The PDK used here is IHP SG13G2 with a modified .lib file: the timing, capacitance and power values were changed, while the .lef, .gds and wire RC files are unchanged. All results below are for the modified .lib, and differ from what the original PDK gives.

**src/rtl/nam85_disp_pkg.sv**
```systemverilog
// Shared types and constants for the display output stage: conversion FSM
// states, seven-segment glyphs and the double-dabble nibble correction.
package nam85_disp_pkg;

   typedef enum logic [0:0] {
      IDLE    = 1'b0,
      CONVERT = 1'b1
   } conv_state_e;

   localparam int unsigned NUM_DIGITS = 3;
   localparam int unsigned NUM_SHIFTS = 8;

   localparam logic [6:0] SEG_BLANK = 7'b0000000;

   // Active-high {g,f,e,d,c,b,a}; element [0] is the last entry in the list
   localparam logic [9:0][6:0] SEG_TABLE = {
      7'b1101111,
      7'b1111111,
      7'b0000111,
      7'b1111101,
      7'b1101101,
      7'b1100110,
      7'b1001111,
      7'b1011011,
      7'b0000110,
      7'b0111111
   };

   function automatic logic [6:0] seg_encode(input logic [3:0] digit);
      logic [6:0] glyph;
      if (digit <= 4'd9) begin
         glyph = SEG_TABLE[digit];
      end else begin
         glyph = SEG_BLANK;
      end
      return glyph;
   endfunction

   function automatic logic [11:0] dd_adjust(input logic [11:0] acc);
      logic [11:0] adj;
      adj = acc;
      for (int i = 0; i < 3; i++) begin
         if (acc[4*i +: 4] >= 4'd5) begin
            adj[4*i +: 4] = acc[4*i +: 4] + 4'd3;
         end else begin
            adj[4*i +: 4] = acc[4*i +: 4];
         end
      end
      return adj;
   endfunction

endpackage

```
**src/rtl/bin2bcd_seq.sv**
```systemverilog
// Sequential 8-bit binary to 3-digit BCD converter (double dabble, one shift
// per cycle) with a one-deep, newest-wins pending request register.
module bin2bcd_seq
   import nam85_disp_pkg::*;
(
   input  logic        clk,
   input  logic        rst,
   input  logic        start,
   input  logic [7:0]  din,
   output logic        busy,
   output logic        done,
   output logic [11:0] bcd,
   output logic [7:0]  bin
);

   conv_state_e state_q, state_d;
   logic [7:0]  sreg_q, sreg_d;
   logic [11:0] acc_q, acc_d;
   logic [2:0]  cnt_q, cnt_d;
   logic [7:0]  src_q, src_d;
   logic        pend_q, pend_d;
   logic [7:0]  pend_val_q, pend_val_d;
   logic [11:0] bcd_q, bcd_d;
   logic [7:0]  bin_q, bin_d;
   logic        done_q, done_d;
   logic [19:0] shift_s;
   logic [7:0]  next_src_s;

   // State and datapath registers
   always_ff @(posedge clk or posedge rst) begin
      if (rst) begin
         state_q    <= IDLE;
         sreg_q     <= 8'd0;
         acc_q      <= 12'd0;
         cnt_q      <= 3'd0;
         src_q      <= 8'd0;
         pend_q     <= 1'b0;
         pend_val_q <= 8'd0;
         bcd_q      <= 12'd0;
         bin_q      <= 8'd0;
         done_q     <= 1'b0;
      end else begin
         state_q    <= state_d;
         sreg_q     <= sreg_d;
         acc_q      <= acc_d;
         cnt_q      <= cnt_d;
         src_q      <= src_d;
         pend_q     <= pend_d;
         pend_val_q <= pend_val_d;
         bcd_q      <= bcd_d;
         bin_q      <= bin_d;
         done_q     <= done_d;
      end
   end

   // Next-state logic: load, shift/adjust, completion and pending chaining
   always_comb begin
      state_d    = state_q;
      sreg_d     = sreg_q;
      acc_d      = acc_q;
      cnt_d      = cnt_q;
      src_d      = src_q;
      pend_d     = pend_q;
      pend_val_d = pend_val_q;
      bcd_d      = bcd_q;
      bin_d      = bin_q;
      done_d     = 1'b0;
      shift_s    = {dd_adjust(acc_q), sreg_q} << 1;
      next_src_s = start ? din : pend_val_q;

      case (state_q)
         IDLE: begin
            if (start) begin
               sreg_d  = din;
               src_d   = din;
               acc_d   = 12'd0;
               cnt_d   = 3'd0;
               state_d = CONVERT;
            end else begin
               state_d = IDLE;
            end
         end
         CONVERT: begin
            acc_d  = shift_s[19:8];
            sreg_d = shift_s[7:0];
            cnt_d  = cnt_q + 3'd1;
            if (cnt_q == 3'd7) begin
               bcd_d  = shift_s[19:8];
               bin_d  = src_q;
               done_d = 1'b1;
               // A strobe on the completion edge is newer than anything pending
               if (start || pend_q) begin
                  sreg_d  = next_src_s;
                  src_d   = next_src_s;
                  acc_d   = 12'd0;
                  cnt_d   = 3'd0;
                  pend_d  = 1'b0;
                  state_d = CONVERT;
               end else begin
                  state_d = IDLE;
               end
            end else if (start) begin
               pend_d     = 1'b1;
               pend_val_d = din;
            end else begin
               pend_d = pend_q;
            end
         end
         default: begin
            state_d = IDLE;
         end
      endcase
   end

   assign busy = (state_q == CONVERT);
   assign done = done_q;
   assign bcd  = bcd_q;
   assign bin  = bin_q;

endmodule

```
**src/rtl/seg7_display.sv**
```systemverilog
// Display output stage: captures the ALU result on a display strobe, converts
// it to BCD and scans it onto a 3-digit seven-segment display with blanking.
module seg7_display
   import nam85_disp_pkg::*;
#(
   parameter int unsigned SCAN_DIV     = 4,
   parameter logic        COMMON_ANODE = 1'b0
)(
   input  logic        clk_out,
   input  logic        rst,
   input  logic        display,
   input  logic [7:0]  data_in,
   output logic        busy,
   output logic [7:0]  value,
   output logic [11:0] bcd,
   output logic [6:0]  seg,
   output logic [2:0]  an
);

   localparam int unsigned DIV_W = (SCAN_DIV > 1) ? $clog2(SCAN_DIV) : 1;
   localparam logic [DIV_W-1:0] DIV_LAST = DIV_W'(SCAN_DIV - 1);

   localparam logic [6:0] SEG_RST = COMMON_ANODE ? ~7'b0111111 : 7'b0111111;
   localparam logic [2:0] AN_RST  = COMMON_ANODE ? ~3'b001 : 3'b001;

   logic        conv_done_s;
   logic [11:0] bcd_s;
   logic [7:0]  bin_s;

   logic [DIV_W-1:0] div_q, div_d;
   logic [1:0]       idx_q, idx_d;
   logic [6:0]       seg_q, seg_d;
   logic [2:0]       an_q, an_d;
   logic [3:0]       digit_s;
   logic             blank_s;
   logic [2:0]       an_raw_s;
   logic [6:0]       seg_raw_s;

   bin2bcd_seq u_conv (
      .clk   (clk_out),
      .rst   (rst),
      .start (display),
      .din   (data_in),
      .busy  (busy),
      .done  (conv_done_s),
      .bcd   (bcd_s),
      .bin   (bin_s)
   );

   // Scan divider, digit index and registered display drive
   always_ff @(posedge clk_out or posedge rst) begin
      if (rst) begin
         div_q <= '0;
         idx_q <= 2'd0;
         seg_q <= SEG_RST;
         an_q  <= AN_RST;
      end else begin
         div_q <= div_d;
         idx_q <= idx_d;
         seg_q <= seg_d;
         an_q  <= an_d;
      end
   end

   // Digit selection, leading-zero blanking and output polarity
   always_comb begin
      div_d     = div_q;
      idx_d     = idx_q;
      digit_s   = bcd_s[3:0];
      blank_s   = 1'b0;
      an_raw_s  = 3'b001;
      seg_raw_s = SEG_BLANK;

      if (div_q == DIV_LAST) begin
         div_d = '0;
         idx_d = (idx_q == 2'd2) ? 2'd0 : idx_q + 2'd1;
      end else begin
         div_d = div_q + DIV_W'(1);
         idx_d = idx_q;
      end

      case (idx_q)
         2'd0: begin
            digit_s  = bcd_s[3:0];
            blank_s  = 1'b0;
            an_raw_s = 3'b001;
         end
         2'd1: begin
            digit_s  = bcd_s[7:4];
            blank_s  = (bcd_s[11:8] == 4'd0) && (bcd_s[7:4] == 4'd0);
            an_raw_s = 3'b010;
         end
         2'd2: begin
            digit_s  = bcd_s[11:8];
            blank_s  = (bcd_s[11:8] == 4'd0);
            an_raw_s = 3'b100;
         end
         default: begin
            digit_s  = bcd_s[3:0];
            blank_s  = 1'b0;
            an_raw_s = 3'b001;
         end
      endcase

      if (blank_s) begin
         seg_raw_s = SEG_BLANK;
      end else begin
         seg_raw_s = seg_encode(digit_s);
      end

      if (COMMON_ANODE) begin
         seg_d = ~seg_raw_s;
         an_d  = ~an_raw_s;
      end else begin
         seg_d = seg_raw_s;
         an_d  = an_raw_s;
      end
   end

   assign value = bin_s;
   assign bcd   = bcd_s;
   assign seg   = seg_q;
   assign an    = an_q;

endmodule
```
**config.mk**
```make
export PLATFORM = ihp-sg13g2
export DESIGN_NAME = seg7_display
export DESIGN_NICKNAME = d
export VERILOG_FILES = /design/src/rtl/nam85_disp_pkg.sv /design/src/rtl/bin2bcd_seq.sv /design/src/rtl/seg7_display.sv
export SDC_FILE = /design/constraint.sdc
export NUM_CORES = 1
export LEC_CHECK = 0
export BUFFER_PORTS_ARGS = -buffer_cell sg13g2_buf_4
export CAP_MARGIN = 20
export CORE_UTILIZATION = 34
export DETAILED_ROUTE_END_ITERATION = 16
export GPL_ROUTABILITY_DRIVEN = 0
export LIB_FILES = /design/modified/sg13g2_stdcell_typ_1p20V_25C.lib
export SYNTH_ARGS = -nofsm -noshare
export SYNTH_HDL_FRONTEND = slang
export SYNTH_SLANG_ARGS = --single-unit
```
**constraint.sdc**
```tcl
create_clock -name clk_out -period 3.4 [get_ports clk_out]
set_input_delay 0.68 -clock clk_out [delete_from_list [all_inputs] [get_ports clk_out]]
set_output_delay 0.68 -clock clk_out [all_outputs]
set_load 0.005 [all_outputs]
```
**ihp-sg13g2_excerpts/config.mk**
```make
# Some lines of ihp-sg13g2/config.mk
# A value set with ?= is a default, which the design's own settings replace.
export DONT_USE_CELLS += \
sg13g2_lgcp_1 \
sg13g2_sighold \
sg13g2_slgcp_1 \
sg13g2_dfrbp_2
export MIN_ROUTING_LAYER    ?= Metal2
export MAX_ROUTING_LAYER    ?= Metal5
```
**ihp-sg13g2_excerpts/tech.lef**
```lef
# Some lines of ihp-sg13g2/lef/sg13g2_tech.lef
LAYER Metal2
  TYPE ROUTING ;
  DIRECTION VERTICAL ;
  PITCH 0.48 ;
  WIDTH 0.20 ;
END Metal2
LAYER Metal3
  TYPE ROUTING ;
  DIRECTION HORIZONTAL ;
  PITCH 0.42 ;
  WIDTH 0.20 ;
END Metal3
LAYER Metal4
  TYPE ROUTING ;
  DIRECTION VERTICAL ;
  PITCH 0.48 ;
  WIDTH 0.20 ;
END Metal4
LAYER Metal5
  TYPE ROUTING ;
  DIRECTION HORIZONTAL ;
  PITCH 0.42 ;
  WIDTH 0.20 ;
END Metal5
# Some lines of ihp-sg13g2/lef/sg13g2_stdcell.lef
SITE CoreSite
  CLASS CORE ;
  SIZE 0.48 BY 3.78 ;
END CoreSite
```
**ihp-sg13g2_excerpts/setRC.tcl**
```tcl
# Some lines of ihp-sg13g2/setRC.tcl
# kohm/um and pF/um, for estimates until the routed wires are extracted.
set_layer_rc -layer Metal2 -resistance 2.53519E-03 -capacitance 1.69121E-04
set_layer_rc -layer Metal3 -resistance 1.54329E-03 -capacitance 1.82832E-04
set_layer_rc -layer Metal4 -resistance 6.31424E-04 -capacitance 1.66454E-04
set_layer_rc -layer Metal5 -resistance 6.84051E-04 -capacitance 8.57431E-05
set_wire_rc -signal -resistance 2.07259E-03 -capacitance 1.73072E-04
set_wire_rc -clock -resistance 2.48603E-03 -capacitance 1.44812E-04
```
**ihp-sg13g2_excerpts/modified/cells.lib**
```liberty
/* modified .lib (not the original values) */
/* An excerpt, not the whole library; the values are the modified ones that the flow read. Cells:
   for some kinds of gate, the type with the most total area after synthesis of run 1. Some cells of
   the worst setup path after synthesis of run 1 are included. Delay tables are given for some arcs
   of that path, cut to the rows and columns near its slews and loads. Where several tables fit an
   arc's edges, the slowest sets its delay; tables that set no delay on this path are left out. The
   other tables are samples, cut to their first index points. Other cells, attributes and tables are
   omitted. */
/* /design/modified/sg13g2_stdcell_typ_1p20V_25C.lib (modified) */
library (sg13g2_stdcell_typ_1p20V_25C) {
  delay_model : table_lookup;
  capacitive_load_unit (1,pf);
  leakage_power_unit : "1pW";
  time_unit : "1ns";
  voltage_unit : "1V";
  nom_voltage : 1.2;
  power_lut_template (POWER_7x7ds1) {
    variable_1 : input_transition_time;
    variable_2 : total_output_net_capacitance;
  }
  lu_table_template (TIMING_DELAY_7x7ds1) {
    variable_1 : input_net_transition;
    variable_2 : total_output_net_capacitance;
  }
  power_lut_template (passive_POWER_7x1ds1) {
    variable_1 : input_transition_time;
  }
  cell (sg13g2_a21oi_1) {
    area : 9.072;
    cell_leakage_power : 147.675;
    pin (Y) {
      direction : "output";
      function : "!((A1*A2)+B1)";
      timing () {
        related_pin : "A1";
        timing_sense : negative_unate;
        timing_type : combinational;
        cell_rise (TIMING_DELAY_7x7ds1) {
          index_1 ("0.0186, 0.0966");
          index_2 ("0.001, 0.0234, 0.039");
          values ( \
            "0.0290843, 0.110796, 0.166616", \
            "0.0450416, 0.13092, 0.187004" \
          );
        }
      }
    }
    pin (A1) {
      direction : "input";
      capacitance : 0.00286322;
    }
    pin (A2) {
      direction : "input";
      capacitance : 0.00289702;
    }
    pin (B1) {
      direction : "input";
      capacitance : 0.00273438;
    }
  }
  cell (sg13g2_and3_1) {
    area : 12.7008;
    cell_leakage_power : 190.661;
    pin (X) {
      direction : "output";
      function : "(A*B*C)";
      timing () {
        related_pin : "A";
        timing_sense : positive_unate;
        timing_type : combinational;
        cell_rise (TIMING_DELAY_7x7ds1) {
          index_1 ("0.0186, 0.0966, 0.174");
          index_2 ("0.001, 0.0234");
          values ( \
            "0.0512432, 0.0943396", \
            "0.069369, 0.112756", \
            "0.0825639, 0.126826" \
          );
        }
      }
    }
    pin (A) {
      direction : "input";
      capacitance : 0.0019525;
    }
    pin (B) {
      direction : "input";
      capacitance : 0.0019361;
    }
    pin (C) {
      direction : "input";
      capacitance : 0.00194231;
    }
  }
  cell (sg13g2_buf_1) {
    area : 7.2576;
    cell_leakage_power : 124.658;
    pin (X) {
      direction : "output";
      function : "A";
      timing () {
        related_pin : "A";
        timing_sense : positive_unate;
        timing_type : combinational;
        cell_rise (TIMING_DELAY_7x7ds1) {
          index_1 ("0.0186, 0.0966");
          index_2 ("0.0234, 0.039");
          values ( \
            "0.0818736, 0.112813", \
            "0.105952, 0.136941" \
          );
        }
      }
    }
    pin (A) {
      direction : "input";
      capacitance : 0.00219549;
    }
  }
  cell (sg13g2_dfrbpq_1) {
    area : 48.9888;
    cell_leakage_power : 689.197;
    pin (Q) {
      direction : "output";
      function : "IQ";
      timing () {
        related_pin : "CLK";
        timing_sense : non_unate;
        timing_type : rising_edge;
        cell_rise (TIMING_DELAY_7x7ds1) {
          index_1 ("0.0186, 0.0966, 0.174");
          index_2 ("0.001, 0.0234, 0.039");
          values ( \
            "0.118797, 0.168383, 0.201303", \
            "0.147351, 0.197374, 0.230382", \
            "0.16686, 0.21679, 0.24979" \
          );
        }
      }
    }
    pin (CLK) {
      direction : "input";
      capacitance : 0.00282507;
      internal_power () {
        rise_power (passive_POWER_7x1ds1) {
          index_1 ("0.0186, 0.0966, 0.174");
          values ( \
            "0.00729089, 0.00703593, 0.00705335" \
          );
        }
      }
    }
    pin (D) {
      direction : "input";
      capacitance : 0.00144801;
    }
    pin (RESET_B) {
      direction : "input";
      capacitance : 0.00518839;
    }
    ff (IQ,IQN) {
      clear : "RESET_B'";
      clocked_on : "CLK";
      next_state : "D";
    }
  }
  cell (sg13g2_inv_1) {
    area : 5.4432;
    cell_leakage_power : 89.4645;
    pin (Y) {
      direction : "output";
      function : "!(A)";
      timing () {
        related_pin : "A";
        timing_sense : negative_unate;
        timing_type : combinational;
        cell_rise (TIMING_DELAY_7x7ds1) {
          index_1 ("0.0186, 0.0966, 0.174");
          index_2 ("0.001, 0.0234");
          values ( \
            "0.0193308, 0.0798031", \
            "0.0374434, 0.119736", \
            "0.0464917, 0.151368" \
          );
        }
      }
    }
    pin (A) {
      direction : "input";
      capacitance : 0.00237998;
    }
  }
  cell (sg13g2_mux2_1) {
    area : 18.144;
    cell_leakage_power : 605.994;
    pin (X) {
      direction : "output";
      function : "(!S*A0)+(S*A1)";
      timing () {
        related_pin : "S";
        timing_sense : negative_unate;
        timing_type : combinational;
        when : "(A0 * !A1)";
        cell_fall (TIMING_DELAY_7x7ds1) {
          index_1 ("0.0966, 0.174, 0.3294");
          index_2 ("0.001, 0.0234, 0.039");
          values ( \
            "0.189191, 0.261797, 0.301671", \
            "0.212593, 0.285068, 0.325106", \
            "0.24616, 0.318739, 0.358667" \
          );
        }
      }
      internal_power () {
        related_pin : "S";
        rise_power (POWER_7x7ds1) {
          index_1 ("0.0186, 0.0966, 0.174");
          index_2 ("0.001, 0.0234, 0.039");
          values ( \
            "0.00508299, 0.00529613, 0.00531153", \
            "0.00503184, 0.00523417, 0.00526687", \
            "0.00501437, 0.00517705, 0.00521154" \
          );
        }
      }
    }
    pin (A0) {
      direction : "input";
      capacitance : 0.00261372;
    }
    pin (A1) {
      direction : "input";
      capacitance : 0.00271153;
    }
    pin (S) {
      direction : "input";
      capacitance : 0.00474729;
    }
  }
  cell (sg13g2_nand2_1) {
    area : 7.2576;
    cell_leakage_power : 93.4324;
    pin (Y) {
      direction : "output";
      function : "!(A*B)";
      timing () {
        related_pin : "A";
        timing_sense : negative_unate;
        timing_type : combinational;
        cell_fall (TIMING_DELAY_7x7ds1) {
          index_1 ("0.0186, 0.0966, 0.174");
          index_2 ("0.001, 0.0234, 0.039");
          values ( \
            "0.0202, 0.0831751, 0.125882", \
            "0.0354639, 0.110951, 0.154219", \
            "0.0440677, 0.134803, 0.181027" \
          );
        }
      }
    }
    pin (A) {
      direction : "input";
      capacitance : 0.00256848;
    }
    pin (B) {
      direction : "input";
      capacitance : 0.00265053;
    }
  }
  cell (sg13g2_nor2_1) {
    area : 7.2576;
    cell_leakage_power : 192.383;
    pin (Y) {
      direction : "output";
      function : "!(A+B)";
    }
    pin (A) {
      direction : "input";
      capacitance : 0.00343597;
    }
    pin (B) {
      direction : "input";
      capacitance : 0.00329854;
    }
  }
  cell (sg13g2_nor2_2) {
    area : 10.8864;
    pin (Y) {
      direction : "output";
      function : "!(A+B)";
      timing () {
        related_pin : "B";
        timing_sense : negative_unate;
        timing_type : combinational;
        cell_rise (TIMING_DELAY_7x7ds1) {
          index_1 ("0.0186, 0.0966");
          index_2 ("0.0234, 0.039");
          values ( \
            "0.0566108, 0.0826357", \
            "0.0759479, 0.102557" \
          );
        }
      }
    }
    pin (A) {
      direction : "input";
      capacitance : 0.00655775;
    }
    pin (B) {
      direction : "input";
      capacitance : 0.00633288;
    }
  }
  cell (sg13g2_o21ai_1) {
    area : 9.072;
    cell_leakage_power : 196.292;
    pin (Y) {
      direction : "output";
      function : "!((A1+A2)*B1)";
      timing () {
        related_pin : "A1";
        timing_sense : negative_unate;
        timing_type : combinational;
        cell_rise (TIMING_DELAY_7x7ds1) {
          index_1 ("0.0186, 0.0966");
          index_2 ("0.001, 0.0234, 0.039");
          values ( \
            "0.0380997, 0.127467, 0.188661", \
            "0.0543485, 0.145938, 0.207293" \
          );
        }
      }
      internal_power () {
        related_pin : "B1";
        rise_power (POWER_7x7ds1) {
          index_1 ("0.0186, 0.0966");
          index_2 ("0.001, 0.0234, 0.039");
          values ( \
            "0.00105295, 0.00137225, 0.00136751", \
            "0.00095759, 0.0012255, 0.00124973" \
          );
        }
      }
    }
    pin (A1) {
      direction : "input";
      capacitance : 0.00262981;
    }
    pin (A2) {
      direction : "input";
      capacitance : 0.00260567;
    }
    pin (B1) {
      direction : "input";
      capacitance : 0.00250351;
    }
  }
  cell (sg13g2_or2_1) {
    area : 9.072;
    cell_leakage_power : 129.831;
    pin (X) {
      direction : "output";
      function : "(A+B)";
      timing () {
        related_pin : "A";
        timing_sense : positive_unate;
        timing_type : combinational;
        cell_rise (TIMING_DELAY_7x7ds1) {
          index_1 ("0.0186, 0.0966, 0.174");
          index_2 ("0.001, 0.0234");
          values ( \
            "0.0360747, 0.0782982", \
            "0.0598595, 0.102418", \
            "0.0751981, 0.118313" \
          );
        }
      }
    }
    pin (A) {
      direction : "input";
      capacitance : 0.00232062;
    }
    pin (B) {
      direction : "input";
      capacitance : 0.00215929;
    }
  }
  cell (sg13g2_xnor2_1) {
    area : 14.5152;
    cell_leakage_power : 385.639;
    pin (Y) {
      direction : "output";
      function : "!(A^B)";
      timing () {
        related_pin : "A";
        timing_sense : non_unate;
        timing_type : combinational;
        cell_rise (TIMING_DELAY_7x7ds1) {
          index_1 ("0.0186, 0.0966, 0.174");
          index_2 ("0.001, 0.0234");
          values ( \
            "0.0429729, 0.147268", \
            "0.0647309, 0.172681", \
            "0.0782473, 0.19463" \
          );
        }
      }
    }
    pin (A) {
      direction : "input";
      capacitance : 0.0059591;
    }
    pin (B) {
      direction : "input";
      capacitance : 0.00539361;
    }
  }
}
```
(results with the modified .lib)
======== The excerpt's cells in the synthesized netlist of run 1 ========
instances and area
  library cell      count  total area (um^2)
  dfrbpq_1          75     3,674.2
  o21ai_1           49     444.5
  mux2_1            18     326.6
  nand2_1           38     275.8
  a21oi_1           30     272.2
  nor2_1            32     232.2
  inv_1             34     185.1
  buf_1             15     108.9
  or2_1             6      54.4
  xnor2_1           3      43.5
  and3_1            1      12.7
  nor2_2            1      10.9
  other types (15)  61     625.6
  total             363    6,266.6

======== Slew, load and delay along the worst setup path after synthesis of run 1 ========
No wires, ideal clock.
launch
  path kind ............................... in2reg
  arrival at the input port ............... 0.6800 ns
arcs
  library cell  arc   edges       input transition (ns)  fanout  output load (pF)  arc delay (ns)
  buf_1         A->X  rise->rise  0.0000                 10      0.0267            0.0826
  nand2_1       A->Y  rise->fall  0.0829                 2       0.0089            0.0587
  nor2_2        B->Y  fall->rise  0.0481                 8       0.0383            0.0890
  mux2_1        S->X  rise->fall  0.0995                 1       0.0015            0.1916
at the end point
  arrival ................................. 1.1019 ns
  required time ........................... 3.3067 ns
  slack ................................... 2.2048 ns

(results with the modified .lib)
==> results of run 1 <==
## critical path: cells and delay by family
kind | cells | cell delay (ns)
buffers and inverters | 5 | 0.62
## flip-flops by register name, indices dropped and copies added (netlist names), 3 cells and up
register / count
u_conv.src_q: 8
u_conv.bcd: 12
u_conv.sreg_q: 8
u_conv.pend_val_q: 8
u_conv.acc_q: 12
u_conv.bin: 8
seg: 7
u_conv.cnt_q: 3
an: 3
## power by group
| part | switching, µW | internal (µW) |
|---|---|---|
| clock | 223 | 349 |
| combinational | 366 | 312 |
| sequential | 148 | 1100 |
| total | 736 | 1760 |
## cell usage after synthesis
| cell type | count | share of area [%] |
|---|---|---|
| nand4_1 | 1 | 0.17 |
| o21ai_1 | 49 | 7.1 |
| a22oi_1 | 10 | 1.7 |
| buf_2 | 1 | 0.14 |
| buf_4 | 1 | 0.23 |
| nor2b_1 | 9 | 1.3 |
| nand2_1 | 38 | 4.4 |
| nand3_1 | 6 | 0.87 |
| a21o_1 | 5 | 1.0 |
| nor3_1 | 12 | 1.7 |
| nand2b_1 | 8 | 1.2 |
| xnor2_1 | 3 | 0.69 |
| and2_1 | 1 | 0.14 |
| dfrbpq_1 | 75 | 59 |
| nor2b_2 | 1 | 0.20 |
| or3_2 | 1 | 0.23 |
| a21oi_1 | 30 | 4.3 |
| nor4_1 | 2 | 0.35 |
| and3_1 | 1 | 0.20 |
| xor2_1 | 2 | 0.46 |
| mux2_1 | 18 | 5.2 |
| or2_1 | 6 | 0.87 |
| a221oi_1 | 1 | 0.23 |
| nor2_2 | 1 | 0.17 |
| nor2_1 | 32 | 3.7 |
| inv_1 | 34 | 3.0 |
| buf_1 | 15 | 1.7 |
## cell usage in the layout, fill, tap and decap left out
master,synthesis,final
a21o_1,5,5
a21oi_1,30,30
a221oi_1,1,1
a22oi_1,10,10
and2_1,1,1
and3_1,1,1
buf_1,15,26
buf_2,1,5
buf_4,1,42
buf_8,0,16
dfrbpq_1,75,75
inv_1,34,34
mux2_1,18,18
nand2_1,38,38
nand2b_1,8,8
nand3_1,6,6
nand4_1,1,1
nor2_1,32,32
nor2_2,1,1
nor2b_1,9,9
nor2b_2,1,1
nor3_1,12,12
nor4_1,2,2
o21ai_1,49,49
or2_1,6,6
or3_2,1,1
xnor2_1,3,3
xor2_1,2,2
## through the flow
| step | hold WS (ns) | total power, µW | utilization [%] | cells |
|---|---|---|---|---|
| after global routing | 0.2115 | 2676 | 41.07 | 435 |
| final | 0.1962 | 2499 | 41.07 | 435 |
| after floorplan | 0.1868 | 1620 | - | 363 |
| after detailed placement | 0.1945 | 1941 | 38.63 | 413 |
| after global placement | 0.1933 | 1919 | 38.63 | 413 |
| after CTS | 0.1993 | 2522 | 41.07 | 435 |
## routing by layer
layer	share of wire, %	global-route usage [%]	vias up	routed length, µm
Metal1	-	-	1420	-
Metal2	55	12.72	1178	5466
Metal3	44	7.505	32	4387
Metal4	1.2	0	0	115
Metal5	0	0	-	0
## final cells by class
cell class | count | area, µm²
Timing Repair Buffer | 67 | 783.8
Clock buffer | 22 | 437.3
Fill cell | 1105 | 10550
Sequential cell | 75 | 3674
Multi-Input combinational cell | 237 | 2275
Inverter | 34 | 185.1
## cell families (layout without fill, tap and decap cells)
group	Yosys count	in the layout	synth area share (%)
XOR/XNOR	5	5	1.158
buffers and inverters	51	123	5.067
AO/OA/AOI/OAI	95	95	14.41
flip-flops	75	75	58.63
multiplexers	18	18	5.212
AND/OR/NAND/NOR	119	119	15.52
## final timing paths
check,from,to,slack [ns],cells past startpoint
setup reg to reg,u_conv.busy$_DFF_PP0_,u_conv.sreg_q[4]$_DFFE_PP0P_,2.44,7
hold / removal,u_conv.bin[5]$_DFFE_PP0P_,u_conv.bin[5]$_DFFE_PP0P_,0.20,2
min in group asynchronous,rst,u_conv.bin[3]$_DFFE_PP0P_,0.70,2
hold reg to reg,u_conv.bin[5]$_DFFE_PP0P_,u_conv.bin[5]$_DFFE_PP0P_,0.20,2
setup / recovery,rst,u_conv.acc_q[9]$_DFFE_PP0P_,2.20,5
max in group clk_out,u_conv.busy$_DFF_PP0_,busy,2.24,1
==> flow_metrics.tcl, run 1 <==
set metrics [dict create \
    outcome "finished, violations left" \
    violations "max-fanout violations" \
    rsz0062_at_grt "false" \
    cts-root-buf "buf_4" \
    antenna_found_initial 0 \
    area_growth_syn_to_layout_pct 17.37 \
    die_h_um 170.8 \
    syn_nets 374 \
    clkLatencyLatePin_ns 0.22 \
    hold_class "reg2reg" \
    fin_tns_setup_ns 0 \
    cts_resized 0 \
    hpwl_um 7700 \
    core-area_um2 17910 \
    dieArea_um2 29160 \
    htree_levels 4 \
    critical_path_class "in2async" \
    diodes 0 \
    finalHoldViolCount 0 \
    worst-path-max-fanout 8 \
    cts_inserted_buffers 17 \
    rows 35 \
    totalWireLength_um 9969 \
    grt_usage_pct 4.917 \
    start_kind "input pin" \
    slew_headroom_pct 91.33 \
    ys_seq_area_share_pct 58.63 \
    dpl_cell_area_um2 6918 \
    drv_fanout 1 \
    drt_iter0_drc 185 \
    worstPathArrival_ns 1.29 \
    io_pins 42 \
    nets 443 \
    finalSetupViolCount 0 \
    p_leak_uw 1.037 \
    max_freq_mhz 836.0 \
    ys_warn_count 1 \
    grt.overflow.total 0 \
    cp_cell_sequence "buf_4 > inv_1 > buf_1 > buf_1 > buf_1" \
    fin_crit_ns 1.196 \
    clock_sinks 75 \
    synth_seq_cells 75 \
    yosysUniqueCellTypes 27 \
    cts_hold_buf 0 \
    initial_core_util_pct 34.99 \
    crit_path_frequent_cell "buf_1" \
    fin_crit_sh_pct 35.18 \
    nWellTaps 0 \
    dr_total_vias 2630 \
    drtAntennaViolNets 0 \
    grt_pass1_vias 2616 \
    cp-end-kind "asynchronous set/reset pin" \
    p_per_area_nw_per_um2 339.7 \
    final_cell_area_um2 7356 \
    drive_gt1_share_pct 15.17 \
    worst_pin_slew_ns 0.2173 \
    critPathRequiredTime_ns 3.50 \
    synthCells 363 \
    dp_slack_ns 1.968 \
    cts_setup_buffers 0 \
    slowest_stage "buf_1" \
    firstDrtPassIters 4 \
    vdd_drop_max_mv 2.763 \
    grt_pass1_wl_um 16190 \
    avgSynthCellArea_um2 17.26 \
    clkTransAtPathRegs_ns 0.02 \
    cts_buffer_depth 2 \
    drc 0 \
    drv_slew 0 \
    syn_area_um2 6267 \
    die_w_um 170.8 \
    port_buffers 41 \
    viasPerCell 6.046 \
    finClkSkew_ns 0.002315 \
    setup_ws_ns 2.204 \
    drv_cap 0 \
    grt_max_degree 17 \
    slowest_delay_ns 0.18 \
    cts_tree "done" \
    routedWlPerCell_um 22.92 \
]
No activity file was read; power rests on OpenSTA's default activity.
==> run 2: changes to the inputs <==
clock period = 1 ns   (was 3.4 ns; I/O delays follow)
(results with the modified .lib)
==> run 2 against run 1 <==
The run still ends with max-fanout violations unresolved; power grew to 3.4 times the previous value; global-route usage hardly changed; clock power grew to 3.4 times the previous value; non-clock buffer count is 1 higher; critical path depth is 2 higher; utilization is 0.28 points higher.
==> flow_metrics.tcl, run 2 (same netlist as run 1, synthesis figures left out) <==
set metrics [dict create \
    drv_slew 0 \
    r2r-end "seg[0]$_DFF_PP1_" \
    cts-root-buf "buf_4" \
    cts_tree "done" \
    drt_iter0_drc 131 \
    clockPowerShare_pct 22.9 \
    worst_pin_slew_ns 0.2193 \
    core-area_um2 17910 \
    cp_cell_sequence "xor2_1 > nor2_1 > a221oi_1 > buf_1 > nand2b_1 > a21oi_1 > o21ai_1" \
    fillers 1086 \
    slowest_delay_ns 0.19 \
    multi_input_area_um2 2275 \
    dr_total_vias 2630 \
    cts_hold_buf 0 \
    drc 0 \
    cts_setup_buffers 0 \
    initial_core_util_pct 34.99 \
    comb_power_share_pct 27.3 \
    fin_tns_setup_ns 0 \
    fin_crit_ns 0.8758 \
    grt.overflow.total 0 \
    critPathRequiredTime_ns 1.13 \
    io_pins 42 \
    hpwl_um 7995 \
    p_per_area_nw_per_um2 1153 \
    critPathLaunch "idx_q[0]$_DFFE_PP0P_" \
    max_freq_mhz 1142 \
    cts_buffer_depth 2 \
    final_util_pct 41.36 \
    drv_fanout 1 \
    vdd_drop_max_mv 14.91 \
    cts_inserted_buffers 17 \
    diodes 0 \
    grt_max_degree 17 \
    stdcell_count 436 \
    drive_gt1_share_pct 17.43 \
    rr_startpoint "idx_q[0]$_DFFE_PP0P_" \
    p_int_uw 6007 \
    dieArea_um2 29160 \
    finalSetupViolCount 0 \
    finalHoldViolCount 0 \
    violations "max-fanout violations" \
    final_cell_mix "75 x dfrbpq_1, 49 x o21ai_1, 44 x buf_4" \
    p_leak_uw 1.037 \
    firstDrtPassIters 4 \
    slew_headroom_pct 91.25 \
    die_h_um 170.8 \
    ff_latch_area_um2 3674 \
    r2r_slack_ns 0.12 \
    totalWireLength_um 10280 \
    worst-path-max-fanout 6 \
    drtAntennaViolNets 0 \
    rsz0062_at_grt "false" \
    r2r_cells 7 \
    clkTransAtPathRegs_ns 0.02 \
    grt_pass1_wl_um 16440 \
    fin_crit_sh_pct 87.58 \
    viasPerCell 6.032 \
    rows 35 \
    critical_path_class "reg2reg" \
    die_w_um 170.8 \
    clkLatencyLatePin_ns 0.22 \
    port_buffers 41 \
    nets 444 \
    start_kind "register" \
    grt_pass1_vias 2613 \
    finClkSkew_ns 0.004518 \
    nWellTaps 0 \
    drv_cap 0 \
    crit_end "seg[0]$_DFF_PP1_" \
    switchingPower_uw 2535 \
    p_seq_share_pct 49.9 \
    slowest_stage "xor2_1" \
    dp.cells 414 \
    cp-end-kind "register" \
    worstPathArrival_ns 1.01 \
    sw_frac_of_total_pct 29.67 \
    htree_levels 4 \
    antenna_found_initial 0 \
    final_common_cell "dfrbpq_1" \
    grt_usage_pct 4.958 \
    routedWlPerCell_um 23.57 \
    hold_class "in2reg" \
    area_growth_syn_to_layout_pct 18.18 \
    clock_sinks 75 \
    cts_resized 0 \
    outcome "finished, violations left" \
]
==> run 2: cell count changes in the layout (fill, tap and decap cells not counted) <==
cell   previous run  this run
buf_1            26        18
buf_2             5        11
inv_1            34        33
inv_2             0         1
buf_8            16        17
buf_4            42        44
==> run 2: power by group through the flow <==
stage | clock network [µW] | logic, µW | registers, µW
global route | 2130 | 2640 | 4370
floorplan | 0 | 1390 | 4110
finish | 1950 | 2330 | 4260
detailed placement | 0 | 2360 | 4280
global placement | 0 | 2250 | 4250
CTS | 1990 | 2370 | 4270
==> run 2: final cells by class <==
type / count / area share, %
Clock buffer: 22 / 5.904
Inverter: 34 / 2.523
Multi-Input combinational cell: 237 / 30.72
Sequential cell: 75 / 49.61
Timing Repair Buffer: 68 / 11.24
==> run 2: stage by stage <==
stage          setup WS [ns]  power [µW]  area, µm²  hold slack [ns]
2_1_floorplan        0.04435        5502       6269           0.1868
3_3_place_gp          0.1521        6502       6969           0.1909
3_5_place_dp          0.1324        6640       6969           0.1942
4_1_cts               0.1259        8634       7406          0.07853
5_1_grt              0.01545        9141       7406          0.06237
6_report              0.1242        8543       7406          0.08662
==> run 2: how the worst min path moves through the flow <==
stage / from / to / slack, ns / cells after the start
after global routing: display / u_conv.sreg_q[0]$_DFFE_PP0P_ / 0.06 / 2
after global placement: u_conv.bin[0]$_DFFE_PP0P_ / u_conv.bin[0]$_DFFE_PP0P_ / 0.19 / 2
final: data_in[0] / u_conv.sreg_q[0]$_DFFE_PP0P_ / 0.09 / 3
after floorplan: div_q[1]$_DFF_PP0_ / div_q[1]$_DFF_PP0_ / 0.19 / 1
after detailed placement: u_conv.bin[4]$_DFFE_PP0P_ / u_conv.bin[4]$_DFFE_PP0P_ / 0.19 / 2
after CTS: data_in[0] / u_conv.sreg_q[0]$_DFFE_PP0P_ / 0.08 / 3
==> run 2: worst max-delay path, delay by kind of cell (launching register included) <==
kind                   cells  cell delay (ns)
buffers and inverters      1             0.12
XOR/XNOR                   1             0.19
AO/OA/AOI/OAI              3             0.20
flip-flops                 1             0.17
AND/OR/NAND/NOR            2             0.10
==> run 2: per-layer routing <==
layer   part of all wire [%]  global-route usage [%]  up-vias  wire, µm
Metal5                     0                       0        -         0
Metal4                   1.7                       0        0       171
Metal3                    41                   7.287       46      4242
Metal2                    57                   13.19     1167      5863
Metal1                     -                       -     1417         -
